This run uses the ASAP7 PDK with modified .lib files. The gates' delay, capacitance and power values were changed, so the results differ from those of the original ASAP7. The other PDK files (.lef, .gds, wire RC) are unchanged.

## src/rtl/bellek_hakem_pkg.sv

```systemverilog
// Shared definitions for the iomem arbiter.
//   hakem_durum_t   : arbiter FSM states (BOSTA idle, ISTEK bus request, YANIT response)
//   hakem_id_t      : grant identifiers (GO = instruction side, YO = data side)
//   HAKEM_HATA_VERI : read data returned on a timed-out transaction
package bellek_hakem_pkg;

  typedef enum logic [1:0] {
    HAKEM_BOSTA = 2'd0,
    HAKEM_ISTEK = 2'd1,
    HAKEM_YANIT = 2'd2
  } hakem_durum_t;

  typedef enum logic {
    HAKEM_GO = 1'b0,
    HAKEM_YO = 1'b1
  } hakem_id_t;

  localparam logic [31:0] HAKEM_HATA_VERI = 32'h0;

endpackage

```

## src/rtl/bellek_hakem.sv

```systemverilog
// Two-requester round-robin arbiter in front of the single iomem port.
//   clk_i, rst_i        : clock (rising edge), synchronous active-high reset
//   go_istek_i/adres_i  : instruction-cache miss read request
//   go_veri_o/hazir_o/hata_o : read data, one-cycle completion pulse, timeout flag
//   yo_istek_i/adres_i/yaz_veri_i/wstrb_i : data-cache miss request (wstrb=0 is a read)
//   yo_veri_o/hazir_o/hata_o : same meaning as the go outputs
//   iomem_*             : registered bus request, ready/rdata back from memory
// A transaction that sees no iomem_ready for ZAMAN_ASIMI cycles is ended with
// hata=1 and zero data; ZAMAN_ASIMI=0 disables the timeout.
module bellek_hakem #(
  parameter int unsigned ZAMAN_ASIMI = 255
) (
  input  logic        clk_i,
  input  logic        rst_i,
  input  logic        go_istek_i,
  input  logic [31:0] go_adres_i,
  output logic [31:0] go_veri_o,
  output logic        go_hazir_o,
  output logic        go_hata_o,
  input  logic        yo_istek_i,
  input  logic [31:0] yo_adres_i,
  input  logic [31:0] yo_yaz_veri_i,
  input  logic [3:0]  yo_wstrb_i,
  output logic [31:0] yo_veri_o,
  output logic        yo_hazir_o,
  output logic        yo_hata_o,
  output logic        iomem_valid,
  input  logic        iomem_ready,
  output logic [3:0]  iomem_wstrb,
  output logic [31:0] iomem_addr,
  output logic [31:0] iomem_wdata,
  input  logic [31:0] iomem_rdata
);
  import bellek_hakem_pkg::*;

  localparam int unsigned SAYAC_W = (ZAMAN_ASIMI == 0) ? 1 : $clog2(ZAMAN_ASIMI + 1);
  localparam logic [SAYAC_W-1:0] SAYAC_SON = SAYAC_W'(ZAMAN_ASIMI);

  hakem_durum_t       durum, durum_d;
  hakem_id_t          sahip, sahip_d;   // current grant
  hakem_id_t          son, son_d;       // last-served requester
  hakem_id_t          kazanan;
  logic [SAYAC_W-1:0] sayac, sayac_d, sayac_art;
  logic               zaman_doldu;

  logic        valid_d;
  logic [3:0]  wstrb_d;
  logic [31:0] addr_d, wdata_d;
  logic [31:0] go_veri_d, yo_veri_d;
  logic        go_hazir_d, go_hata_d, yo_hazir_d, yo_hata_d;

  // Tie goes to whoever was not served last.
  always_comb begin
    if (go_istek_i && yo_istek_i) begin
      kazanan = (son == HAKEM_GO) ? HAKEM_YO : HAKEM_GO;
    end else if (yo_istek_i) begin
      kazanan = HAKEM_YO;
    end else begin
      kazanan = HAKEM_GO;
    end
  end

  // Saturating so a disabled timeout can never wrap back to a match.
  assign sayac_art   = (sayac == '1) ? sayac : sayac + SAYAC_W'(1);
  assign zaman_doldu = (ZAMAN_ASIMI != 0) && (sayac_art == SAYAC_SON);

  always_comb begin
    // NOTE: every signal gets its hold value first so no path through the case leaves one unassigned, which would infer a latch.
    durum_d    = durum;
    sahip_d    = sahip;
    son_d      = son;
    sayac_d    = sayac;
    valid_d    = iomem_valid;
    addr_d     = iomem_addr;
    wdata_d    = iomem_wdata;
    wstrb_d    = iomem_wstrb;
    go_veri_d  = go_veri_o;
    go_hata_d  = go_hata_o;
    yo_veri_d  = yo_veri_o;
    yo_hata_d  = yo_hata_o;
    go_hazir_d = 1'b0;
    yo_hazir_d = 1'b0;

    case (durum)
      HAKEM_BOSTA: begin
        if (go_istek_i || yo_istek_i) begin
          sahip_d = kazanan;
          sayac_d = '0;
          valid_d = 1'b1;
          durum_d = HAKEM_ISTEK;
          if (kazanan == HAKEM_YO) begin
            addr_d  = yo_adres_i;
            wdata_d = yo_yaz_veri_i;
            wstrb_d = yo_wstrb_i;
          end else begin
            addr_d  = go_adres_i;
            wdata_d = '0;
            wstrb_d = '0;
          end
        end
      end

      HAKEM_ISTEK: begin
        if (iomem_ready || zaman_doldu) begin
          // A ready arriving on the timeout cycle still counts as success.
          valid_d = 1'b0;
          son_d   = sahip;
          durum_d = HAKEM_YANIT;
          if (sahip == HAKEM_GO) begin
            go_veri_d  = iomem_ready ? iomem_rdata : HAKEM_HATA_VERI;
            go_hata_d  = !iomem_ready;
            go_hazir_d = 1'b1;
          end else begin
            yo_veri_d  = iomem_ready ? iomem_rdata : HAKEM_HATA_VERI;
            yo_hata_d  = !iomem_ready;
            yo_hazir_d = 1'b1;
          end
        end else begin
          sayac_d = sayac_art;
        end
      end

      // Requests are deliberately not looked at here; a held istek is
      // picked up from BOSTA on the following edge.
      HAKEM_YANIT: durum_d = HAKEM_BOSTA;

      default: durum_d = HAKEM_BOSTA;
    endcase
  end

  always_ff @(posedge clk_i) begin
    if (rst_i) begin
      durum       <= HAKEM_BOSTA;
      sahip       <= HAKEM_GO;
      son         <= HAKEM_YO;
      sayac       <= '0;
      iomem_valid <= 1'b0;
      iomem_addr  <= '0;
      iomem_wdata <= '0;
      iomem_wstrb <= '0;
      go_veri_o   <= '0;
      go_hazir_o  <= 1'b0;
      go_hata_o   <= 1'b0;
      yo_veri_o   <= '0;
      yo_hazir_o  <= 1'b0;
      yo_hata_o   <= 1'b0;
    end else begin
      // NOTE: non-blocking assignments so every register samples pre-edge values regardless of statement order.
      durum       <= durum_d;
      sahip       <= sahip_d;
      son         <= son_d;
      sayac       <= sayac_d;
      iomem_valid <= valid_d;
      iomem_addr  <= addr_d;
      iomem_wdata <= wdata_d;
      iomem_wstrb <= wstrb_d;
      go_veri_o   <= go_veri_d;
      go_hazir_o  <= go_hazir_d;
      go_hata_o   <= go_hata_d;
      yo_veri_o   <= yo_veri_d;
      yo_hazir_o  <= yo_hazir_d;
      yo_hata_o   <= yo_hata_d;
    end
  end

endmodule

```

## config.mk

```make
export PLATFORM = asap7
export DESIGN_NAME = bellek_hakem
export DESIGN_NICKNAME = d
export VERILOG_FILES = /design/src/rtl/bellek_hakem_pkg.sv /design/src/rtl/bellek_hakem.sv
export SDC_FILE = /design/constraint.sdc
export NUM_CORES = 1
export LEC_CHECK = 0
export BC_NLDM_LIB_FILES = /design/modified/asap7sc7p5t_AO_RVT_FF_nldm_211120.lib /design/modified/asap7sc7p5t_INVBUF_RVT_FF_nldm_220122.lib /design/modified/asap7sc7p5t_OA_RVT_FF_nldm_211120.lib /design/modified/asap7sc7p5t_SIMPLE_RVT_FF_nldm_211120.lib /design/modified/asap7sc7p5t_SEQ_RVT_FF_nldm_220123.lib
export BUFFER_PORTS_ARGS = -buffer_cell BUFx2_ASAP7_75t_R
export CAP_MARGIN = 25
export CELL_PAD_IN_SITES_DETAIL_PLACEMENT = 0
export CELL_PAD_IN_SITES_GLOBAL_PLACEMENT = 1
export CORE_MARGIN = 1
export CORE_UTILIZATION = 38
export CORNER = BC
export DETAILED_ROUTE_END_ITERATION = 7
export HOLD_SLACK_MARGIN = 10.0
export PLACE_DENSITY = 0.91
export SYNTH_ARGS = -nofsm -noshare
export SYNTH_HDL_FRONTEND = slang
export SYNTH_SLANG_ARGS = --single-unit
```

## constraint.sdc

```tcl
# times in ps, capacitances in fF
create_clock -name clk_i -period 440 [get_ports clk_i]
set_input_delay 132 -clock clk_i [delete_from_list [all_inputs] [get_ports clk_i]]
set_output_delay 132 -clock clk_i [all_outputs]
set_load 1 [all_outputs]
```

## asap7_excerpts/config.mk

```make
# From asap7/config.mk (excerpt)
# A value set with ?= is a default, which the design's own settings replace.
export DONT_USE_CELLS          = *x1p*_ASAP7* *xp*_ASAP7*
export DONT_USE_CELLS          += SDF* ICG*
export PLACE_DENSITY ?= 0.60
export MIN_ROUTING_LAYER       ?= M2
export MIN_CLK_ROUTING_LAYER   ?= M4
export MAX_ROUTING_LAYER       ?= M7
```

## asap7_excerpts/tech.lef

```lef
# From asap7/lef/asap7_tech_1x_201209.lef (excerpt)
LAYER M1
  TYPE ROUTING ;
  DIRECTION VERTICAL ;
  PITCH 0.036 ;
  WIDTH 0.018 ;
END M1
LAYER M2
  TYPE ROUTING ;
  DIRECTION HORIZONTAL ;
  WIDTH 0.018 ;
  PITCH 0.045 0.036 ;
END M2
LAYER M3
  TYPE ROUTING ;
  DIRECTION VERTICAL ;
  PITCH 0.036 ;
  WIDTH 0.018 ;
END M3
LAYER M4
  TYPE ROUTING ;
  DIRECTION HORIZONTAL ;
  PITCH 0.048 ;
  WIDTH 0.024 ;
END M4
LAYER M5
  TYPE ROUTING ;
  DIRECTION VERTICAL ;
  PITCH 0.048 ;
  WIDTH 0.024 ;
END M5
LAYER M6
  TYPE ROUTING ;
  DIRECTION HORIZONTAL ;
  PITCH 0.064 ;
  WIDTH 0.032 ;
END M6
LAYER M7
  TYPE ROUTING ;
  DIRECTION VERTICAL ;
  PITCH 0.064 ;
  WIDTH 0.032 ;
  TYPE ROUTING ;
  DIRECTION VERTICAL ;
END M7
# From asap7/lef/asap7sc7p5t_28_R_1x_220121a.lef (excerpt)
SITE asap7sc7p5t
  CLASS CORE ;
  SIZE 0.054 BY 0.270 ;
END asap7sc7p5t
```

## asap7_excerpts/setRC.tcl

```tcl
# From asap7/setRC.tcl (excerpt)
# Resistance in kohm and capacitance in fF, per um of wire. Final timing uses extracted values instead.
set_layer_rc -layer M2 -resistance 4.62311E-02 -capacitance 1.84542E-01
set_layer_rc -layer M3 -resistance 3.63251E-02 -capacitance 1.53955E-01
set_layer_rc -layer M4 -resistance 2.03083E-02 -capacitance 1.89434E-01
set_layer_rc -layer M5 -resistance 1.93005E-02 -capacitance 1.71593E-01
set_layer_rc -layer M6 -resistance 1.18619E-02 -capacitance 1.76146E-01
set_layer_rc -layer M7 -resistance 1.25311E-02 -capacitance 1.47030E-01
set_wire_rc -signal -resistance 3.23151E-02 -capacitance 1.73323E-01
set_wire_rc -clock -resistance 5.13971E-02 -capacitance 1.44549E-01
```

## asap7_excerpts/modified/cells.lib

```liberty
/* modified .lib: these are not the original PDK's values */
/* Excerpt of the modified library that the flow read. It holds, for a selection of cell families,
   the type with the most instances after synthesis of run 1. Some cells of the worst setup path
   after synthesis of run 1 are included. Some of that path's arcs have their delay table, with only
   the index points near the path's slews and loads. Where several tables fit an arc's edges, the
   slowest sets its delay; tables that set no delay on this path are left out. The other tables are
   samples, cut to their first index points. Units and nominal conditions, the same in each file,
   are given once. Everything else is left out. */
/* /design/modified/asap7sc7p5t_AO_RVT_FF_nldm_211120.lib (modified) */
library (asap7sc7p5t_AO_RVT_FF_nldm_211120) {
  delay_model : table_lookup;
  capacitive_load_unit (1,ff);
  leakage_power_unit : "1pW";
  time_unit : "1ps";
  voltage_unit : "1V";
  nom_voltage : 0.77;
  lu_table_template (delay_template_7x7_x1) {
    variable_1 : input_net_transition;
    variable_2 : total_output_net_capacitance;
  }
  power_lut_template (power_template_7x7_x1) {
    variable_1 : input_transition_time;
    variable_2 : total_output_net_capacitance;
  }
  cell (AO32x1_ASAP7_75t_R) {
    area : 0.11664;
    leakage_power () {
      value : 33.2302;
    }
    pin (Y) {
      direction : output;
      function : "(A1 * A2 * A3) + (B1 * B2)";
      timing () {
        related_pin : "B1";
        timing_sense : positive_unate;
        timing_type : combinational;
        when : "(A1 * A2 * !A3 * B2)";
        cell_rise (delay_template_7x7_x1) {
          index_1 ("10, 20");
          index_2 ("0.72, 1.44, 2.88");
          values ( \
            "13.0095, 14.9792, 18.2777", \
            "14.904, 16.8702, 20.1661" \
          );
        }
      }
      internal_power () {
        related_pin : "B2";
        when : "(!A1 * !A2 * !A3 * B1)";
        rise_power (power_template_7x7_x1) {
          index_1 ("5, 10, 20");
          index_2 ("0.72, 1.44, 2.88");
          values ( \
            "0.121018, 0.125421, 0.130417", \
            "0.117574, 0.121669, 0.126627", \
            "0.114206, 0.115699, 0.121334" \
          );
        }
      }
    }
    pin (A1) {
      direction : input;
      capacitance : 0.57817;
    }
    pin (A2) {
      direction : input;
      capacitance : 0.488526;
    }
    pin (A3) {
      direction : input;
      capacitance : 0.538146;
    }
    pin (B1) {
      direction : input;
      capacitance : 0.505345;
    }
    pin (B2) {
      direction : input;
      capacitance : 0.460813;
    }
  }
}
/* /design/modified/asap7sc7p5t_INVBUF_RVT_FF_nldm_220122.lib (modified) */
library (asap7sc7p5t_INVBUF_RVT_FF_nldm_211120) {
  lu_table_template (delay_template_7x7_x1) {
    variable_1 : input_net_transition;
    variable_2 : total_output_net_capacitance;
  }
  power_lut_template (power_template_7x7_x1) {
    variable_1 : input_transition_time;
    variable_2 : total_output_net_capacitance;
  }
  cell (BUFx2_ASAP7_75t_R) {
    area : 0.0729;
    leakage_power () {
      value : 48.708;
    }
    pin (Y) {
      direction : output;
      function : "A";
      timing () {
        related_pin : "A";
        timing_sense : positive_unate;
        timing_type : combinational;
        cell_rise (delay_template_7x7_x1) {
          index_1 ("10, 20, 40");
          index_2 ("2.88, 5.76, 11.52");
          values ( \
            "10.3428, 12.887, 17.6973", \
            "12.0281, 14.5659, 19.3756", \
            "14.3741, 16.9202, 21.7758" \
          );
        }
      }
    }
    pin (A) {
      direction : input;
      capacitance : 0.68668;
    }
  }
  cell (INVx1_ASAP7_75t_R) {
    area : 0.04374;
    leakage_power () {
      value : 14.025;
    }
    pin (Y) {
      direction : output;
      function : "!A";
      timing () {
        related_pin : "A";
        timing_sense : negative_unate;
        timing_type : combinational;
        cell_rise (delay_template_7x7_x1) {
          index_1 ("5, 10");
          index_2 ("1.44, 2.88");
          values ( \
            "4.26332, 6.56316", \
            "5.26345, 7.55292" \
          );
        }
      }
      internal_power () {
        related_pin : "A";
        rise_power (power_template_7x7_x1) {
          index_1 ("5, 10");
          index_2 ("0.72, 1.44");
          values ( \
            "0.131136, 0.135058", \
            "0.126261, 0.128622" \
          );
        }
      }
    }
    pin (A) {
      direction : input;
      capacitance : 0.834134;
    }
  }
}
/* /design/modified/asap7sc7p5t_OA_RVT_FF_nldm_211120.lib (modified) */
library (asap7sc7p5t_OA_RVT_FF_nldm_211120) {
  lu_table_template (delay_template_7x7_x1) {
    variable_1 : input_net_transition;
    variable_2 : total_output_net_capacitance;
  }
  cell (OA211x2_ASAP7_75t_R) {
    area : 0.11664;
    leakage_power () {
      value : 52.7376;
    }
    pin (Y) {
      direction : output;
      function : "(A1 * B * C) + (A2 * B * C)";
    }
    pin (A1) {
      direction : input;
      capacitance : 0.546578;
    }
    pin (A2) {
      direction : input;
      capacitance : 0.576123;
    }
    pin (B) {
      direction : input;
      capacitance : 0.441387;
    }
    pin (C) {
      direction : input;
      capacitance : 0.451734;
    }
  }
  cell (OA21x2_ASAP7_75t_R) {
    area : 0.10206;
    pin (Y) {
      direction : output;
      function : "(A1 * B) + (A2 * B)";
      timing () {
        related_pin : "A2";
        timing_sense : positive_unate;
        timing_type : combinational;
        cell_rise (delay_template_7x7_x1) {
          index_1 ("5, 10");
          index_2 ("2.88, 5.76");
          values ( \
            "13.1377, 16.3723", \
            "14.1574, 17.3883" \
          );
        }
      }
    }
    pin (A1) {
      direction : input;
      capacitance : 0.624541;
    }
    pin (A2) {
      direction : input;
      capacitance : 0.654975;
    }
    pin (B) {
      direction : input;
      capacitance : 0.642684;
    }
  }
}
/* /design/modified/asap7sc7p5t_SIMPLE_RVT_FF_nldm_211120.lib (modified) */
library (asap7sc7p5t_SIMPLE_RVT_FF_nldm_250407) {
  lu_table_template (delay_template_7x7) {
    variable_1 : input_net_transition;
    variable_2 : total_output_net_capacitance;
  }
  cell (AND2x2_ASAP7_75t_R) {
    area : 0.08748;
    cell_leakage_power : 57.5754;
    leakage_power () {
      value : 57.5754;
    }
    pin (Y) {
      direction : output;
      function : "(A * B)";
    }
    pin (A) {
      direction : input;
      capacitance : 0.571182;
    }
    pin (B) {
      direction : input;
      capacitance : 0.582781;
    }
  }
  cell (AND3x1_ASAP7_75t_R) {
    area : 0.08748;
    pin (Y) {
      direction : output;
      function : "(A * B * C)";
      timing () {
        related_pin : "C";
        timing_sense : positive_unate;
        timing_type : combinational;
        cell_rise (delay_template_7x7) {
          index_1 ("10, 20");
          index_2 ("1.44, 2.88, 5.76, 11.52");
          values ( \
            "17.3437, 21.1301, 27.9229, 40.8954", \
            "18.3699, 22.1665, 28.9719, 41.9417" \
          );
        }
      }
    }
    pin (A) {
      direction : input;
      capacitance : 0.659855;
    }
    pin (B) {
      direction : input;
      capacitance : 0.618571;
    }
    pin (C) {
      direction : input;
      capacitance : 0.651871;
    }
  }
  cell (NAND2x1_ASAP7_75t_R) {
    area : 0.08748;
    cell_leakage_power : 49.6555;
    leakage_power () {
      value : 49.6555;
    }
    pin (Y) {
      direction : output;
      function : "(!A) + (!B)";
      timing () {
        related_pin : "A";
        timing_sense : negative_unate;
        timing_type : combinational;
        cell_rise (delay_template_7x7) {
          index_1 ("5, 10");
          index_2 ("0.72, 1.44");
          values ( \
            "5.42846, 6.83004", \
            "6.57579, 7.98574" \
          );
        }
      }
    }
    pin (A) {
      direction : input;
      capacitance : 1.19767;
    }
    pin (B) {
      direction : input;
      capacitance : 1.19941;
    }
  }
  cell (NOR2x1_ASAP7_75t_R) {
    area : 0.08748;
    cell_leakage_power : 24.3126;
    leakage_power () {
      value : 24.3126;
    }
    pin (Y) {
      direction : output;
      function : "(!A * !B)";
      timing () {
        related_pin : "A";
        timing_sense : negative_unate;
        timing_type : combinational;
        cell_rise (delay_template_7x7) {
          index_1 ("5, 10, 20");
          index_2 ("0.72, 1.44");
          values ( \
            "3.84408, 4.91434", \
            "4.53456, 5.63898", \
            "5.42412, 6.74089" \
          );
        }
      }
    }
    pin (A) {
      direction : input;
      capacitance : 1.49253;
    }
    pin (B) {
      direction : input;
      capacitance : 1.51274;
    }
  }
  cell (OR3x1_ASAP7_75t_R) {
    area : 0.08748;
    cell_leakage_power : 62.6138;
    leakage_power () {
      value : 62.6138;
    }
    pin (Y) {
      direction : output;
      function : "(A) + (B) + (C)";
      timing () {
        related_pin : "A";
        timing_sense : positive_unate;
        timing_type : combinational;
        cell_rise (delay_template_7x7) {
          index_1 ("5, 10");
          index_2 ("0.72, 1.44, 2.88");
          values ( \
            "8.28799, 10.0149, 13.2516", \
            "9.45553, 11.1846, 14.4276" \
          );
        }
      }
    }
    pin (A) {
      direction : input;
      capacitance : 0.62101;
    }
    pin (B) {
      direction : input;
      capacitance : 0.582528;
    }
    pin (C) {
      direction : input;
      capacitance : 0.613955;
    }
  }
  cell (XNOR2x2_ASAP7_75t_R) {
    area : 0.16038;
    cell_leakage_power : 66.377;
    leakage_power () {
      value : 66.377;
    }
    pin (Y) {
      direction : output;
      function : "(A * B) + (!A * !B)";
      timing () {
        related_pin : "A";
        timing_sense : non_unate;
        timing_type : combinational;
        cell_rise (delay_template_7x7) {
          index_1 ("5, 10, 20");
          index_2 ("1.44, 2.88");
          values ( \
            "17.625, 19.5523", \
            "18.6071, 20.539", \
            "20.326, 22.2554" \
          );
        }
      }
    }
    pin (A) {
      direction : input;
      capacitance : 1.03895;
    }
    pin (B) {
      direction : input;
      capacitance : 0.973766;
    }
  }
}
/* /design/modified/asap7sc7p5t_SEQ_RVT_FF_nldm_220123.lib (modified) */
library (asap7sc7p5t_SEQ_RVT_FF_nldm_220123) {
  lu_table_template (delay_template_7x7) {
    variable_1 : input_net_transition;
    variable_2 : total_output_net_capacitance;
  }
  power_lut_template (passive_power_template_7x1) {
    variable_1 : input_transition_time;
  }
  cell (DFFHQNx1_ASAP7_75t_R) {
    area : 0.2916;
    leakage_power () {
      value : 90.4188;
    }
    pin (QN) {
      direction : output;
      function : "IQN";
      timing () {
        related_pin : "CLK";
        timing_sense : non_unate;
        timing_type : rising_edge;
        cell_rise (delay_template_7x7) {
          index_1 ("5, 10");
          index_2 ("0.72, 1.44");
          values ( \
            "21.9407, 24.106", \
            "22.9631, 25.1025" \
          );
        }
      }
    }
    pin (CLK) {
      direction : input;
      capacitance : 0.490689;
      internal_power () {
        when : "(!D * !QN)";
        fall_power (passive_power_template_7x1) {
          index_1 ("5, 10, 20");
          values ( \
            "0.620447, 0.615439, 0.610982" \
          );
        }
      }
    }
    pin (D) {
      direction : input;
      capacitance : 0.584069;
    }
    ff (IQN,IQNN) {
      clocked_on : "CLK";
      next_state : "!D";
    }
  }
}
```

(results with the modified .lib)
# Use of the excerpt's cells after synthesis of run 1

Cells by type:

| cell                          | number | area of all instances (um2) |
|---|---|---|
| DFFHQNx1                      | 149    | 43.448 |
| INVx1                         | 148    | 6.474 |
| BUFx2                         | 46     | 3.353 |
| AND2x2                        | 39     | 3.412 |
| AO32x1                        | 37     | 4.316 |
| AND3x1                        | 37     | 3.237 |
| OA211x2                       | 36     | 4.199 |
| OA21x2                        | 35     | 3.572 |
| NAND2x1                       | 35     | 3.062 |
| NOR2x1                        | 34     | 2.974 |
| OR3x1                         | 7      | 0.612 |
| XNOR2x2                       | 1      | 0.160 |
| types not in the excerpt (20) | 109    | 12.189 |
| all cells                     | 713    | 91.008 |

# Slew, load and delay along the worst setup path after synthesis of run 1

OpenSTA, ideal clock, no wires.

Kind: input to register
Input arrival: 132.0 ps

Arc by arc:

| cell   | arc     | edges        | input transition (ps) | load (fF) | cell delay (ps) | arrival at the output (ps) |
|---|---|---|---|---|---|---|
| INVx1  | A -> Y  | fall -> rise | 0.0                   | 1.74      | 3.7             | 135.7 |
| OA21x2 | A2 -> Y | rise -> rise | 6.7                   | 3.88      | 14.6            | 150.4 |
| AND3x1 | C -> Y  | rise -> rise | 11.7                  | 5.59      | 27.7            | 178.1 |
| BUFx2  | A -> Y  | rise -> rise | 31.3                  | 5.19      | 15.4            | 193.5 |
| AO32x1 | B1 -> Y | rise -> rise | 11.7                  | 0.58      | 13.0            | 206.4 |

Arrival time: 206.4 ps
Data required time: 430.2 ps
Setup slack: 223.8 ps

(results with the modified .lib)
==> flow_summary.html, run 1 <==
<table>
<tr><th>Metric</th><th>Value</th></tr>
<tr><th colspan="2">Worst setup path</th></tr>
<tr><td>Worst EP arrival</td><td>290 ps</td></tr>
<tr><td>Data required time at the worst endpoint</td><td>468 ps</td></tr>
<tr><td>Kind of capture point of the worst setup path</td><td>register</td></tr>
<tr><td>Nature of the critical path startpoint</td><td>input pin</td></tr>
<tr><td>Crit-path max cell delay</td><td>69 ps</td></tr>
<tr><td>Maximum fanout along the worst path</td><td>37</td></tr>
<tr><td>Cells traversed along the worst timing path</td><td>BUFx2 -&gt; INVx1 -&gt; OA21x2 -&gt; AND3x1 -&gt; AO32x1</td></tr>
<tr><td>Crit Path Category</td><td>in -&gt; reg</td></tr>
<tr><td>CP max stage cell</td><td>AND3x1_ASAP7_75t_R</td></tr>
<tr><th colspan="2">Synth</th></tr>
<tr><td>Post-synth net total</td><td>850</td></tr>
<tr><td>Syn_area_per_cell</td><td>0.128 um^2</td></tr>
<tr><td>Fraction of the yosys area taken by sequential cells</td><td>0.477</td></tr>
<tr><td>Cell area after synthesis</td><td>91.0 um^2</td></tr>
<tr><td>Combinational family with the most area after synthesis</td><td>compound AO/OA/AOI/OAI gates</td></tr>
<tr><td>Predominant post-synthesis flop cell</td><td>DFFHQNx1_ASAP7_75t_R</td></tr>
<tr><td>Fraction of synthesis flops using an asynchronous set or reset pin</td><td>0</td></tr>
<tr><td>Number of library cell types mapped by synthesis</td><td>32</td></tr>
<tr><td>Arithmetic-cell share of the synthesized area counting full adders, half adders and majority gates</td><td>0</td></tr>
<tr><td>Basic-gate share of the synthesized area counting and, or, nand and nor cells</td><td>0.161</td></tr>
<tr><td>Count of state elements after synthesis</td><td>149</td></tr>
<tr><td>Compound-Gate Fraction of Synth Area</td><td>0.242</td></tr>
<tr><td>Total number of yosys warnings</td><td>1</td></tr>
<tr><td>Xor and xnor fraction of the mapped netlist area</td><td>0.00176</td></tr>
<tr><td>Count of mapped cells out of synthesis</td><td>713</td></tr>
<tr><th colspan="2">Floorplanning</th></tr>
<tr><td>I/O pin cnt</td><td>274</td></tr>
<tr><td>Die boundary width</td><td>17.5 um</td></tr>
<tr><td>Row count</td><td>57</td></tr>
<tr><td>Initial core utilization</td><td>0.383</td></tr>
<tr><td>Placeable core area</td><td>238 um^2</td></tr>
<tr><td>Height of the chip</td><td>17.5 um</td></tr>
<tr><td>Die ar.</td><td>305 um^2</td></tr>
<tr><th colspan="2">Place</th></tr>
<tr><td>Setup slack at placement</td><td>143 ps</td></tr>
<tr><td>DP Wirelength</td><td>1570 um</td></tr>
<tr><td>RD Place Congestion</td><td>0.562</td></tr>
<tr><td>Buffers on Ports</td><td>273</td></tr>
<tr><th colspan="2">Clock tree</th></tr>
<tr><td>Post-CTS Resized</td><td>0</td></tr>
<tr><td>Count of hold buffers inserted by post-cts repair</td><td>0</td></tr>
<tr><td>Register clock-pin slew on the reported worst setup and hold paths</td><td>7 ps</td></tr>
<tr><td>Clock tree from TritonCTS</td><td>done</td></tr>
<tr><td>H-tree depth</td><td>4</td></tr>
<tr><td>Sinks on the clock net</td><td>149</td></tr>
<tr><td>Clock latency reported for the late side of the worst-skew pair</td><td>39 ps</td></tr>
<tr><td>Buffer count from post-CTS setup fixing</td><td>0</td></tr>
<tr><td>Number of buffers created by CTS</td><td>17</td></tr>
<tr><td>Buffers from clock root to sink, at most</td><td>2</td></tr>
<tr><td>Cell at the root of the clock tree</td><td>BUFx4_ASAP7_75t_R</td></tr>
<tr><th colspan="2">Finish</th></tr>
<tr><td>Fraction of layout cells with a size suffix above 1</td><td>0.479</td></tr>
<tr><td>Post-route core utilization</td><td>0.491</td></tr>
<tr><td>Area occupied by registers</td><td>43.4 um^2</td></tr>
<tr><td>Layout fillers</td><td>1243</td></tr>
<tr><td>Leading cell type in the layout, fill and taps excluded</td><td>BUFx2_ASAP7_75t_R</td></tr>
<tr><td>Most frequent cells in the layout</td><td>273 x BUFx2_ASAP7_75t_R, 149 x DFFHQNx1_ASAP7_75t_R, 148 x INVx1_ASAP7_75t_R</td></tr>
<tr><td>Count of nets after finishing</td><td>1094</td></tr>
<tr><td>Layout area overhead</td><td>28.3%</td></tr>
<tr><td>Inserted Diodes</td><td>0</td></tr>
<tr><td>Footprint of the multi-input gates</td><td>36.8 um^2</td></tr>
<tr><th colspan="2">Global route</th></tr>
<tr><td>Final global-route overflow total</td><td>0</td></tr>
<tr><td>Pin count of the biggest net entering global routing</td><td>87</td></tr>
<tr><td>First-pass GRT wire length</td><td>3320 um</td></tr>
<tr><td>Global routing usage summed across all routing layers</td><td>0.0836</td></tr>
<tr><td>Via count of the first global-routing pass</td><td>6824</td></tr>
<tr><th colspan="2">Drt</th></tr>
<tr><td>Detailed-route via count</td><td>7110</td></tr>
<tr><td>Wire per inst</td><td>1.97 um</td></tr>
<tr><td>Post-DR vias/cell</td><td>6.56</td></tr>
<tr><td>Sum of routed wire length over all layers</td><td>2140 um</td></tr>
<tr><td>Number of detailed-route iterations in the first pass</td><td>4</td></tr>
<tr><td>Residual DRC count</td><td>0</td></tr>
<tr><td>Number of nets with antenna violations after routing</td><td>0</td></tr>
<tr><td>Number of DRC markers in iteration 0</td><td>114</td></tr>
<tr><th colspan="2">STA</th></tr>
<tr><td>Slew at the pin with the worst max-slew slack</td><td>170 ps</td></tr>
<tr><td>Setup Total Neg Slack</td><td>0 ps</td></tr>
<tr><td>Setup slack after layout</td><td>178 ps</td></tr>
<tr><td>Highest clock rate</td><td>3820 MHz</td></tr>
<tr><td>Worst Skew</td><td>2.77 ps</td></tr>
<tr><td>Setup repair after global routing missed its margin</td><td>no</td></tr>
<tr><td>Max-slew headroom</td><td>0.470</td></tr>
<tr><td># setup viols final</td><td>0</td></tr>
<tr><td>Number of hold violations in the final report</td><td>0</td></tr>
<tr><td>Pins Over Slew Limit</td><td>0</td></tr>
<tr><td>Final-layout worst hold slack</td><td>26.5 ps</td></tr>
<tr><td>Final period demand of the worst path</td><td>262 ps</td></tr>
<tr><td>Fraction of the cycle the final worst path needs</td><td>0.595</td></tr>
<tr><th colspan="2">Worst hold path</th></tr>
<tr><td>Kind of path behind the tightest hold check</td><td>reg -&gt; reg</td></tr>
<tr><th colspan="2">Power</th></tr>
<tr><td>VDD IR max</td><td>3.52 mV</td></tr>
<tr><td>Leak Pwr</td><td>41.0 nW</td></tr>
<tr><td>Power per cell area</td><td>10900 mW/mm^2</td></tr>
<tr><th colspan="2">Run status</th></tr>
<tr><td>Result of the run</td><td>finished, final reports clean</td></tr>
<tr><th colspan="2">Flow run</th></tr>
<tr><td>Max Cap Viol</td><td>0</td></tr>
</table>
-- worst max-delay path: cells and delay by family --
kind	cells	cell delay [ps]
AND/OR/NAND/NOR	1	69
AO/OA/AOI/OAI	2	59
buffers and inverters	2	13
-- where the power goes --
| part | internal [mW] | switching (mW) |
|---|---|---|
| combinational | 0.108 | 0.0980 |
| clock | 0.342 | 0.231 |
| sequential | 0.472 | 0.0199 |
| total | 0.922 | 0.349 |
-- layer usage --
layer	share of wire	wire length [um]	track usage
M2	0.37	783	0.178
M3	0.44	931	0.151
M4	0.12	264	0.0460
M5	0.072	154	0.0396
M6	0	0	0
M7	0	0	0
-- cell families (layout without fill, tap and decap cells) --
family	Yosys count	count (layout)
buffers and inverters	203	460
AO/OA/AOI/OAI	196	196
AND/OR/NAND/NOR	164	164
flip-flops	149	149
XOR/XNOR	1	1
-- final cells by class --
type,count,share of cell area
Sequential cell,149,0.372
Multi-Input combinational cell,361,0.315
Timing Repair Buffer,279,0.178
Inverter,149,0.0561
Clock buffer,23,0.0426
Tap cell,114,0.0285
Clock inverter,9,0.00699
-- metrics by stage --
step | cells | cell area [um^2] | power, mW
finish | 1084 | 117 | 1.27
floorplan | 713 | 91.0 | 0.639
detailed placement | 1052 | 111 | 0.707
global route | 1084 | 117 | 1.30
CTS | 1084 | 117 | 1.28
global placement | 1050 | 110 | 0.705
-- registers in the layout, indices dropped and copies added, names as in the netlist --
| name | count |
|---|---|
| iomem_wdata | 32 |
| go_hazir_o | 1 |
| son | 1 |
| iomem_wstrb | 4 |
| durum | 2 |
| iomem_valid | 1 |
| go_hata_o | 1 |
| yo_hazir_o | 1 |
| go_veri_o | 32 |
| yo_hata_o | 1 |
| sayac | 8 |
| iomem_addr | 32 |
| sahip | 1 |
| yo_veri_o | 32 |
-- Yosys cell counts (all sizes together), types with 3 or more instances --
cell	instances	area, um^2
AOI21	6	0.700
AND3	39	3.54
AOI211	3	0.525
OA211	36	4.20
OR3	8	0.714
AO21	38	3.34
OAI21	6	0.700
AND2	39	3.41
BUF	54	4.23
NAND2	35	3.06
OR2	4	0.379
INV	149	6.55
AO32	69	8.51
NOR2	34	2.97
OA21	35	3.57
DFFHQN	149	43.4
-- final timing paths --
path	from	endpoint	slack, ps	cells past startpoint
worst min register to register	sayac[7]$_SDFFE_PP0P_	sayac[7]$_SDFFE_PP0P_	27	1
worst min-delay path	sayac[7]$_SDFFE_PP0P_	sayac[7]$_SDFFE_PP0P_	27	1
worst max register to register	durum[0]$_SDFFE_PP0P_	go_hazir_o$_SDFF_PP0_	231	5
worst max-delay path	go_istek_i	iomem_wdata[29]$_SDFFE_PP0P_	178	5
Power figures use the tool's default switching activity.
==> inputs of run 2 (changes only) <==
- CORE_UTILIZATION: 38 -> 34
- PLACE_DENSITY: 0.91 -> 0.86
- clock period: 440 -> 230 ps (I/O delays scaled with it)
(results with the modified .lib)
==> run 2 against run 1 <==
Effect of this change: total power up 81%; final cell count up 1.4%; critical path depth unchanged; flip-flop and latch count unchanged; critical endpoint is now yo_veri_o[8]$_SDFFE_PP0P_; largest cell class unchanged; highest routed layer unchanged.
==> flow_summary.html, run 2 (synthesized netlist as in run 1, its figures left out) <==
<table>
<tr><th>Metric</th><th>Value</th></tr>
<tr><th colspan="2">Run status</th></tr>
<tr><td>Result of the run</td><td>finished, final reports clean (unchanged)</td></tr>
<tr><th colspan="2">Clock tree</th></tr>
<tr><td>Number of buffers created by CTS</td><td>17 (unchanged)</td></tr>
<tr><td>Buffers from clock root to sink, at most</td><td>2 (unchanged)</td></tr>
<tr><td>Buffer count from post-CTS setup fixing</td><td>0 (unchanged)</td></tr>
<tr><td>H-tree depth</td><td>4 (unchanged)</td></tr>
<tr><td>Cell at the root of the clock tree</td><td>BUFx4_ASAP7_75t_R (unchanged)</td></tr>
<tr><td>Clock latency reported for the late side of the worst-skew pair</td><td>41 ps (was 39 ps)</td></tr>
<tr><td>Clock tree from TritonCTS</td><td>done (unchanged)</td></tr>
<tr><td>Count of hold buffers inserted by post-cts repair</td><td>0 (unchanged)</td></tr>
<tr><td>Sinks on the clock net</td><td>149 (unchanged)</td></tr>
<tr><td>Post-CTS Resized</td><td>0 (unchanged)</td></tr>
<tr><td>Register clock-pin slew on the reported worst setup and hold paths</td><td>9 ps (was 7 ps)</td></tr>
<tr><th colspan="2">STA</th></tr>
<tr><td># setup viols final</td><td>0 (unchanged)</td></tr>
<tr><td>Setup Total Neg Slack</td><td>0 ps (unchanged)</td></tr>
<tr><td>Final-layout worst hold slack</td><td>26.0 ps (was 26.5 ps)</td></tr>
<tr><td>Slew at the pin with the worst max-slew slack</td><td>119 ps (was 170 ps)</td></tr>
<tr><td>Max-slew headroom</td><td>0.628 (was 0.470)</td></tr>
<tr><td>Highest clock rate</td><td>5740 MHz</td></tr>
<tr><td>Pins Over Slew Limit</td><td>0 (unchanged)</td></tr>
<tr><td>Setup repair after global routing missed its margin</td><td>no (unchanged)</td></tr>
<tr><td>Fraction of the cycle the final worst path needs</td><td>0.757</td></tr>
<tr><td>Number of hold violations in the final report</td><td>0 (unchanged)</td></tr>
<tr><td>Final period demand of the worst path</td><td>174 ps</td></tr>
<tr><td>Worst Skew</td><td>3.76 ps (was 2.77 ps)</td></tr>
<tr><th colspan="2">Place</th></tr>
<tr><td>DP Wirelength</td><td>1630 um (was 1570 um)</td></tr>
<tr><td>Buffers on Ports</td><td>273 (unchanged)</td></tr>
<tr><td>RD Place Congestion</td><td>0.546 (was 0.562)</td></tr>
<tr><td>Cell area after placement</td><td>112 um^2 (was 111 um^2)</td></tr>
<tr><td>Placed Cells</td><td>1067 (was 1052)</td></tr>
<tr><th colspan="2">Drt</th></tr>
<tr><td>Number of detailed-route iterations in the first pass</td><td>3 (was 4)</td></tr>
<tr><td>Detailed-route via count</td><td>7101 (was 7110)</td></tr>
<tr><td>Number of DRC markers in iteration 0</td><td>211 (was 114)</td></tr>
<tr><td>Sum of routed wire length over all layers</td><td>2230 um (was 2140 um)</td></tr>
<tr><td>Residual DRC count</td><td>0 (unchanged)</td></tr>
<tr><td>Post-DR vias/cell</td><td>6.46 (was 6.56)</td></tr>
<tr><td>Number of nets with antenna violations after routing</td><td>0 (unchanged)</td></tr>
<tr><td>Wire per inst</td><td>2.02 um (was 1.97 um)</td></tr>
<tr><th colspan="2">Power</th></tr>
<tr><td>Power per cell area</td><td>19500 mW/mm^2 (was 10900 mW/mm^2)</td></tr>
<tr><td>VDD IR max</td><td>7.19 mV (was 3.52 mV)</td></tr>
<tr><td>Leak Pwr</td><td>40.8 nW (was 41.0 nW)</td></tr>
<tr><th colspan="2">Worst setup path</th></tr>
<tr><td>Nature of the critical path startpoint</td><td>register (was input pin)</td></tr>
<tr><td>Crit Path Category</td><td>reg -&gt; reg (was in -&gt; reg)</td></tr>
<tr><td>Maximum fanout along the worst path</td><td>34 (was 37)</td></tr>
<tr><td>Worst EP arrival</td><td>206 ps (was 290 ps)</td></tr>
<tr><td>Kind of capture point of the worst setup path</td><td>register (unchanged)</td></tr>
<tr><td>Data required time at the worst endpoint</td><td>262 ps (was 468 ps)</td></tr>
<tr><th colspan="2">Global route</th></tr>
<tr><td>Via count of the first global-routing pass</td><td>6828 (was 6824)</td></tr>
<tr><td>Global routing usage summed across all routing layers</td><td>0.0784 (was 0.0836)</td></tr>
<tr><td>Final global-route overflow total</td><td>0 (unchanged)</td></tr>
<tr><td>First-pass GRT wire length</td><td>3440 um (was 3320 um)</td></tr>
<tr><td>Pin count of the biggest net entering global routing</td><td>76 (was 87)</td></tr>
<tr><th colspan="2">Finish</th></tr>
<tr><td>Final standard cell count with taps included and fillers excluded</td><td>1099 (was 1084)</td></tr>
<tr><td>Fraction of layout cells with a size suffix above 1</td><td>0.484 (was 0.479)</td></tr>
<tr><td>Area occupied by registers</td><td>43.4 um^2 (unchanged)</td></tr>
<tr><td>Most frequent cells in the layout</td><td>273 x BUFx2_ASAP7_75t_R, 149 x DFFHQNx1_ASAP7_75t_R, 148 x INVx1_ASAP7_75t_R (unchanged)</td></tr>
<tr><td>Footprint of the multi-input gates</td><td>36.8 um^2 (unchanged)</td></tr>
<tr><td>Finished Cell Area</td><td>118 um^2 (was 117 um^2)</td></tr>
<tr><td>Leading cell type in the layout, fill and taps excluded</td><td>BUFx2_ASAP7_75t_R (unchanged)</td></tr>
<tr><td>Inserted Diodes</td><td>0 (unchanged)</td></tr>
<tr><td>Count of nets after finishing</td><td>1103 (was 1094)</td></tr>
<tr><td>Layout area overhead</td><td>29.5% (was 28.3%)</td></tr>
<tr><td>Layout fillers</td><td>1304 (was 1243)</td></tr>
<tr><th colspan="2">Floorplanning</th></tr>
<tr><td>Die boundary width</td><td>18.4 um (was 17.5 um)</td></tr>
<tr><td>Die ar.</td><td>337 um^2 (was 305 um^2)</td></tr>
<tr><td>Initial core utilization</td><td>0.344 (was 0.383)</td></tr>
<tr><td>Placeable core area</td><td>264 um^2 (was 238 um^2)</td></tr>
<tr><td>I/O pin cnt</td><td>274 (unchanged)</td></tr>
<tr><td>Row count</td><td>60 (was 57)</td></tr>
<tr><td>Height of the chip</td><td>18.4 um (was 17.5 um)</td></tr>
<tr><th colspan="2">Flow run</th></tr>
<tr><td>Max Cap Viol</td><td>0 (unchanged)</td></tr>
<tr><th colspan="2">Worst hold path</th></tr>
<tr><td>Kind of path behind the tightest hold check</td><td>reg -&gt; reg (unchanged)</td></tr>
</table>
run 2: changes by cell type in the layout (fill, tap and decap cells not counted), sizes merged:
cell / delta
CKINVDC: +5
BUF: +3
INV: +1
run 2: where the power goes:
group / leakage (nW) / switching [mW] / internal, mW / total, mW
Sequential: 14.6 / 0.0386 / 0.902 / 0.940
Combinational: 23.9 / 0.191 / 0.211 / 0.402
Clock: 2.32 / 0.487 / 0.475 / 0.962
run 2: layout make-up:
| type | instances | area share |
|---|---|---|
| clock inverter | 15 | 0.0218 |
| timing repair buffer | 288 | 0.184 |
| sequential | 149 | 0.369 |
| multi-input combinational | 361 | 0.312 |
| inverter | 149 | 0.0555 |
| tap | 120 | 0.0297 |
| clock buffer | 17 | 0.0286 |
run 2: worst paths after layout:
check / from / end / slack, ps / cells past startpoint
min reg2reg: son$_SDFFE_PP1P_ / son$_SDFFE_PP1P_ / 26 / 1
max: sayac[0]$_SDFFE_PP0P_ / yo_veri_o[8]$_SDFFE_PP0P_ / 56 / 5
max reg2reg: sayac[0]$_SDFFE_PP0P_ / yo_veri_o[8]$_SDFFE_PP0P_ / 56 / 5
min: son$_SDFFE_PP1P_ / son$_SDFFE_PP1P_ / 26 / 1
run 2: metrics by stage:
| step | setup slack, ps | utilization | total power [mW] |
|---|---|---|---|
| detailed placement | 50.1 | 0.424 | 1.36 |
| finish | 55.8 | 0.446 | 2.30 |
| CTS | 57.0 | 0.446 | 2.32 |
| floorplan | 76.8 | - | 1.22 |
| global route | 50.4 | 0.446 | 2.36 |
| global placement | 51.3 | 0.424 | 1.36 |
run 2: per-layer routing:
metal | up-vias | GRT usage | routed length [um]
M1 | 2888 | - | -
M2 | 3572 | 0.180 | 859
M3 | 488 | 0.133 | 948
M4 | 153 | 0.0430 | 278
M5 | 0 | 0.0348 | 138
M6 | 0 | 0 | 0
M7 | - | 0 | 0
run 2: worst max-delay path, cell delays in order, from the launching register on:
cell                  delay, ps
DFFHQNx1_ASAP7_75t_R         35
OR5x1_ASAP7_75t_R            40
AOI211x1_ASAP7_75t_R         14
AO21x2_ASAP7_75t_R           18
AND3x4_ASAP7_75t_R           29
AO32x2_ASAP7_75t_R           18
==> inputs of run 3 (changes only) <==
- clock period: 230 -> 150 ps (I/O delays scaled with it)
(results with the modified .lib)
==> run 3 against run 2 <==
Effect of this change: fmax up 17%; total power up 57%; die area unchanged; clock skew up 0.19 ps; sequential share of layout area down 0.32 points; sequential power up 53%; via count up 0.75%; critical endpoint is now go_veri_o[16]$_SDFFE_PP0P_; highest routed layer unchanged.
==> flow_summary.html, run 3 (synthesized netlist as in run 1, its figures left out) <==
<table>
<tr><th>Metric</th><th>Value</th></tr>
<tr><th colspan="2">Power</th></tr>
<tr><td>Share of total power consumed by net switching</td><td>0.293 (was 0.311)</td></tr>
<tr><td>Overall Power</td><td>3.61 mW (was 2.30 mW)</td></tr>
<tr><td>Power per cell area</td><td>30400 mW/mm^2 (was 19500 mW/mm^2)</td></tr>
<tr><td>Internal Pwr Total</td><td>2.56 mW (was 1.59 mW)</td></tr>
<tr><td>Clock share of power</td><td>0.427 (was 0.417)</td></tr>
<tr><td>VDD IR max</td><td>12.5 mV (was 7.19 mV)</td></tr>
<tr><td>NetSw</td><td>1.06 mW (was 0.716 mW)</td></tr>
<tr><td>Sequential Power Share</td><td>0.399 (was 0.408)</td></tr>
<tr><td>Share of power burned in combinational logic</td><td>0.174 (about the same)</td></tr>
<tr><td>Leak Pwr</td><td>42.0 nW (was 40.8 nW)</td></tr>
<tr><th colspan="2">Worst setup path</th></tr>
<tr><td>Worst setup path start</td><td>sayac[4]$_SDFFE_PP0P_ (was sayac[0]$_SDFFE_PP0P_)</td></tr>
<tr><td>Maximum fanout along the worst path</td><td>34 (unchanged)</td></tr>
<tr><td>CP endpoint</td><td>go_veri_o[16]$_SDFFE_PP0P_ (was yo_veri_o[8]$_SDFFE_PP0P_)</td></tr>
<tr><td>Worst path top cell family by delay</td><td>compound AO/OA/AOI/OAI gates (was simple AND/OR/NAND/NOR gates)</td></tr>
<tr><td>Kind of capture point of the worst setup path</td><td>register (unchanged)</td></tr>
<tr><td>Startpoint of the worst-slack reg-to-reg timing path</td><td>sayac[4]$_SDFFE_PP0P_ (was sayac[0]$_SDFFE_PP0P_)</td></tr>
<tr><td>Worst flop-to-flop path endpoint</td><td>go_veri_o[16]$_SDFFE_PP0P_ (was yo_veri_o[8]$_SDFFE_PP0P_)</td></tr>
<tr><td>Worst reg-to-reg setup slack</td><td>1 ps (was 56 ps)</td></tr>
<tr><td>CP max stage cell</td><td>OR5x1_ASAP7_75t_R (unchanged)</td></tr>
<tr><td>Data required time at the worst endpoint</td><td>185 ps (was 262 ps)</td></tr>
<tr><td>R2R depth</td><td>6 (was 5)</td></tr>
<tr><td>Number of buffers and inverters on the critical path</td><td>1 (was 0)</td></tr>
<tr><td>Worst EP arrival</td><td>184 ps (was 206 ps)</td></tr>
<tr><td>Crit Path Category</td><td>reg -&gt; reg (unchanged)</td></tr>
<tr><td>Nature of the critical path startpoint</td><td>register (unchanged)</td></tr>
<tr><td>Worst path depth</td><td>6 (was 5)</td></tr>
<tr><td>Cells traversed along the worst timing path</td><td>OR5x1 -&gt; AOI211x1 -&gt; AO32x1 -&gt; BUFx24 -&gt; NOR2x1 -&gt; OA21x2 (was OR5x1 -&gt; AOI211x1 -&gt; AO21x2 -&gt; AND3x4 -&gt; AO32x2)</td></tr>
<tr><td>Crit-path max cell delay</td><td>32 ps (was 40 ps)</td></tr>
<tr><th colspan="2">Finish</th></tr>
<tr><td>Fraction of layout cells with a size suffix above 1</td><td>0.491 (was 0.484)</td></tr>
<tr><td>Layout area overhead</td><td>30.8% (was 29.5%)</td></tr>
<tr><td>Most frequent cells in the layout</td><td>273 x BUFx2_ASAP7_75t_R, 148 x INVx1_ASAP7_75t_R, 147 x DFFHQNx1_ASAP7_75t_R (was 273 x BUFx2_ASAP7_75t_R, 149 x DFFHQNx1_ASAP7_75t_R, 148 x INVx1_ASAP7_75t_R)</td></tr>
<tr><td>Leading cell type in the layout, fill and taps excluded</td><td>BUFx2_ASAP7_75t_R (unchanged)</td></tr>
<tr><td>Count of nets after finishing</td><td>1108 (was 1103)</td></tr>
<tr><td>Post-route core utilization</td><td>0.450 (was 0.446)</td></tr>
<tr><td>Final standard cell count with taps included and fillers excluded</td><td>1104 (was 1099)</td></tr>
<tr><td>Inserted Diodes</td><td>0 (unchanged)</td></tr>
<tr><th colspan="2">Clock tree</th></tr>
<tr><td>Buffer count from post-CTS setup fixing</td><td>0 (unchanged)</td></tr>
<tr><td>Number of buffers created by CTS</td><td>17 (unchanged)</td></tr>
<tr><td>Sinks on the clock net</td><td>149 (unchanged)</td></tr>
<tr><td>H-tree depth</td><td>4 (unchanged)</td></tr>
<tr><td>Buffers from clock root to sink, at most</td><td>2 (unchanged)</td></tr>
<tr><td>Register clock-pin slew on the reported worst setup and hold paths</td><td>10 ps (was 9 ps)</td></tr>
<tr><td>Clock latency reported for the late side of the worst-skew pair</td><td>40 ps (was 41 ps)</td></tr>
<tr><td>Count of hold buffers inserted by post-cts repair</td><td>0 (unchanged)</td></tr>
<tr><td>Cell at the root of the clock tree</td><td>BUFx4_ASAP7_75t_R (unchanged)</td></tr>
<tr><td>Clock tree from TritonCTS</td><td>done (unchanged)</td></tr>
<tr><th colspan="2">Drt</th></tr>
<tr><td>Post-DR vias/cell</td><td>6.48 (was 6.46)</td></tr>
<tr><td>Routed wl M4</td><td>299 um (was 278 um)</td></tr>
<tr><td>Detailed-route via count</td><td>7154 (was 7101)</td></tr>
<tr><td>Number of nets with antenna violations after routing</td><td>0 (unchanged)</td></tr>
<tr><td>Residual DRC count</td><td>0 (unchanged)</td></tr>
<tr><td>Number of DRC markers in iteration 0</td><td>205 (was 211)</td></tr>
<tr><td>M2 Wirelength</td><td>817 um (was 859 um)</td></tr>
<tr><td>Detail Route M3 WL</td><td>932 um (was 948 um)</td></tr>
<tr><td>Sum of routed wire length over all layers</td><td>2180 um (was 2230 um)</td></tr>
<tr><td>Number of detailed-route iterations in the first pass</td><td>3 (unchanged)</td></tr>
<tr><td>Wire per inst</td><td>1.98 um (was 2.02 um)</td></tr>
<tr><th colspan="2">STA</th></tr>
<tr><td>Pins Over Slew Limit</td><td>0 (unchanged)</td></tr>
<tr><td>Number of hold violations in the final report</td><td>0 (unchanged)</td></tr>
<tr><td>Max-slew headroom</td><td>0.721 (was 0.628)</td></tr>
<tr><td>Setup repair after global routing missed its margin</td><td>no (unchanged)</td></tr>
<tr><td>Worst Skew</td><td>3.95 ps (was 3.76 ps)</td></tr>
<tr><td>Final period demand of the worst path</td><td>149 ps (was 174 ps)</td></tr>
<tr><td>Setup Total Neg Slack</td><td>0 ps (unchanged)</td></tr>
<tr><td>Fraction of the cycle the final worst path needs</td><td>0.992 (was 0.757)</td></tr>
<tr><td># setup viols final</td><td>0 (unchanged)</td></tr>
<tr><td>Highest clock rate</td><td>6720 MHz (was 5740 MHz)</td></tr>
<tr><td>Slew at the pin with the worst max-slew slack</td><td>89.3 ps (was 119 ps)</td></tr>
<tr><th colspan="2">Flow run</th></tr>
<tr><td>Max Cap Viol</td><td>0 (unchanged)</td></tr>
<tr><th colspan="2">Place</th></tr>
<tr><td>RD Place Congestion</td><td>0.550 (was 0.546)</td></tr>
<tr><td>DP Wirelength</td><td>1610 um (was 1630 um)</td></tr>
<tr><td>Placed Cells</td><td>1072 (was 1067)</td></tr>
<tr><td>Buffers on Ports</td><td>273 (unchanged)</td></tr>
<tr><th colspan="2">Floorplanning</th></tr>
<tr><td>Placeable core area</td><td>264 um^2 (unchanged)</td></tr>
<tr><td>Height of the chip</td><td>18.4 um (unchanged)</td></tr>
<tr><td>Die ar.</td><td>337 um^2 (unchanged)</td></tr>
<tr><td>I/O pin cnt</td><td>274 (unchanged)</td></tr>
<tr><td>Die boundary width</td><td>18.4 um (unchanged)</td></tr>
<tr><td>Row count</td><td>60 (unchanged)</td></tr>
<tr><td>Initial core utilization</td><td>0.344 (unchanged)</td></tr>
<tr><th colspan="2">Run status</th></tr>
<tr><td>Result of the run</td><td>finished, final reports clean (unchanged)</td></tr>
<tr><th colspan="2">Global route</th></tr>
<tr><td>Final global-route overflow total</td><td>0 (unchanged)</td></tr>
<tr><td>Via count of the first global-routing pass</td><td>6679 (was 6828)</td></tr>
<tr><td>Global routing's busiest layer</td><td>M2 (unchanged)</td></tr>
<tr><td>First-pass GRT wire length</td><td>3360 um (was 3440 um)</td></tr>
<tr><td>M3 demand-to-capacity share in global routing</td><td>0.134 (was 0.133)</td></tr>
<tr><td>Pin count of the biggest net entering global routing</td><td>96 (was 76)</td></tr>
<tr><td>M2 track utilization from global routing</td><td>0.167 (was 0.180)</td></tr>
<tr><td>M4 global-route usage</td><td>0.0461 (was 0.0430)</td></tr>
<tr><td>Global routing usage summed across all routing layers</td><td>0.0764 (was 0.0784)</td></tr>
<tr><th colspan="2">Worst hold path</th></tr>
<tr><td>Kind of path behind the tightest hold check</td><td>in -&gt; reg (was reg -&gt; reg)</td></tr>
</table>
run 3: cell types whose count changed in the layout (fill, tap and decap cells not counted), sizes merged:
cell and change:
BUF +7, CKINVDC -2
run 3: power groups by stage:
stage	logic, mW	clock network, mW	registers, mW
CTS	0.630	1.56	1.44
floorplan	0.407	0	1.47
finish	0.629	1.54	1.44
global placement	0.626	0	1.47
detailed placement	0.628	0	1.47
global route	0.660	1.61	1.44
run 3: cell type report:
class | instances | area [um^2]
Sequential cell | 149 | 43.5
Clock buffer | 19 | 4.01
Timing Repair Buffer | 293 | 22.8
Clock inverter | 13 | 1.81
Tap cell | 120 | 3.50
Fill cell | 1329 | 145
Inverter | 149 | 6.55
Multi-Input combinational cell | 361 | 36.9
run 3: worst reg2reg max path: stages (launching register included):
cell and delay (ps):
DFFHQNx1_ASAP7_75t_R 28, OR5x1_ASAP7_75t_R 33, AOI211x1_ASAP7_75t_R 12, AO32x1_ASAP7_75t_R 20, BUFx24_ASAP7_75t_R 14, NOR2x1_ASAP7_75t_R 25, OA21x2_ASAP7_75t_R 12
run 3: worst min path at each step:
stage	from	end	slack, ps	cells past startpoint
floorplan	sayac[7]$_SDFFE_PP0P_	sayac[7]$_SDFFE_PP0P_	25	1
global placement	son$_SDFFE_PP1P_	son$_SDFFE_PP1P_	26	1
detailed placement	sayac[7]$_SDFFE_PP0P_	sayac[7]$_SDFFE_PP0P_	26	1
CTS	yo_wstrb_i[1]	iomem_wstrb[1]$_SDFFE_PP0P_	11	2
global route	yo_wstrb_i[1]	iomem_wstrb[1]$_SDFFE_PP0P_	11	2
finish	yo_yaz_veri_i[29]	iomem_wdata[29]$_SDFFE_PP0P_	13	2
run 3: timing repair:
item,in CTS,in global routing
endpoints found under the setup margin,0,18
hold endpoints to repair,0,0
resized for setup,0,3
run 3: per-stage QoR:
step / instance area [um^2] / hold slack (ps) / setup slack (ps)
final: 119 / 12.8 / 1.17
after global routing: 119 / 10.9 / 0.683
after CTS: 119 / 11.3 / 5.17
after detailed placement: 113 / 26.4 / 5.99
after global placement: 113 / 26.3 / 7.95
after floorplan: 91.0 / 24.6 / 0.207
run 3: metal layers:
layer,part of all wire,vias up
M6,0,0
M2,0.37,3601
M1,-,2898
M3,0.43,499
M4,0.14,156
M7,0,-
M5,0.061,0
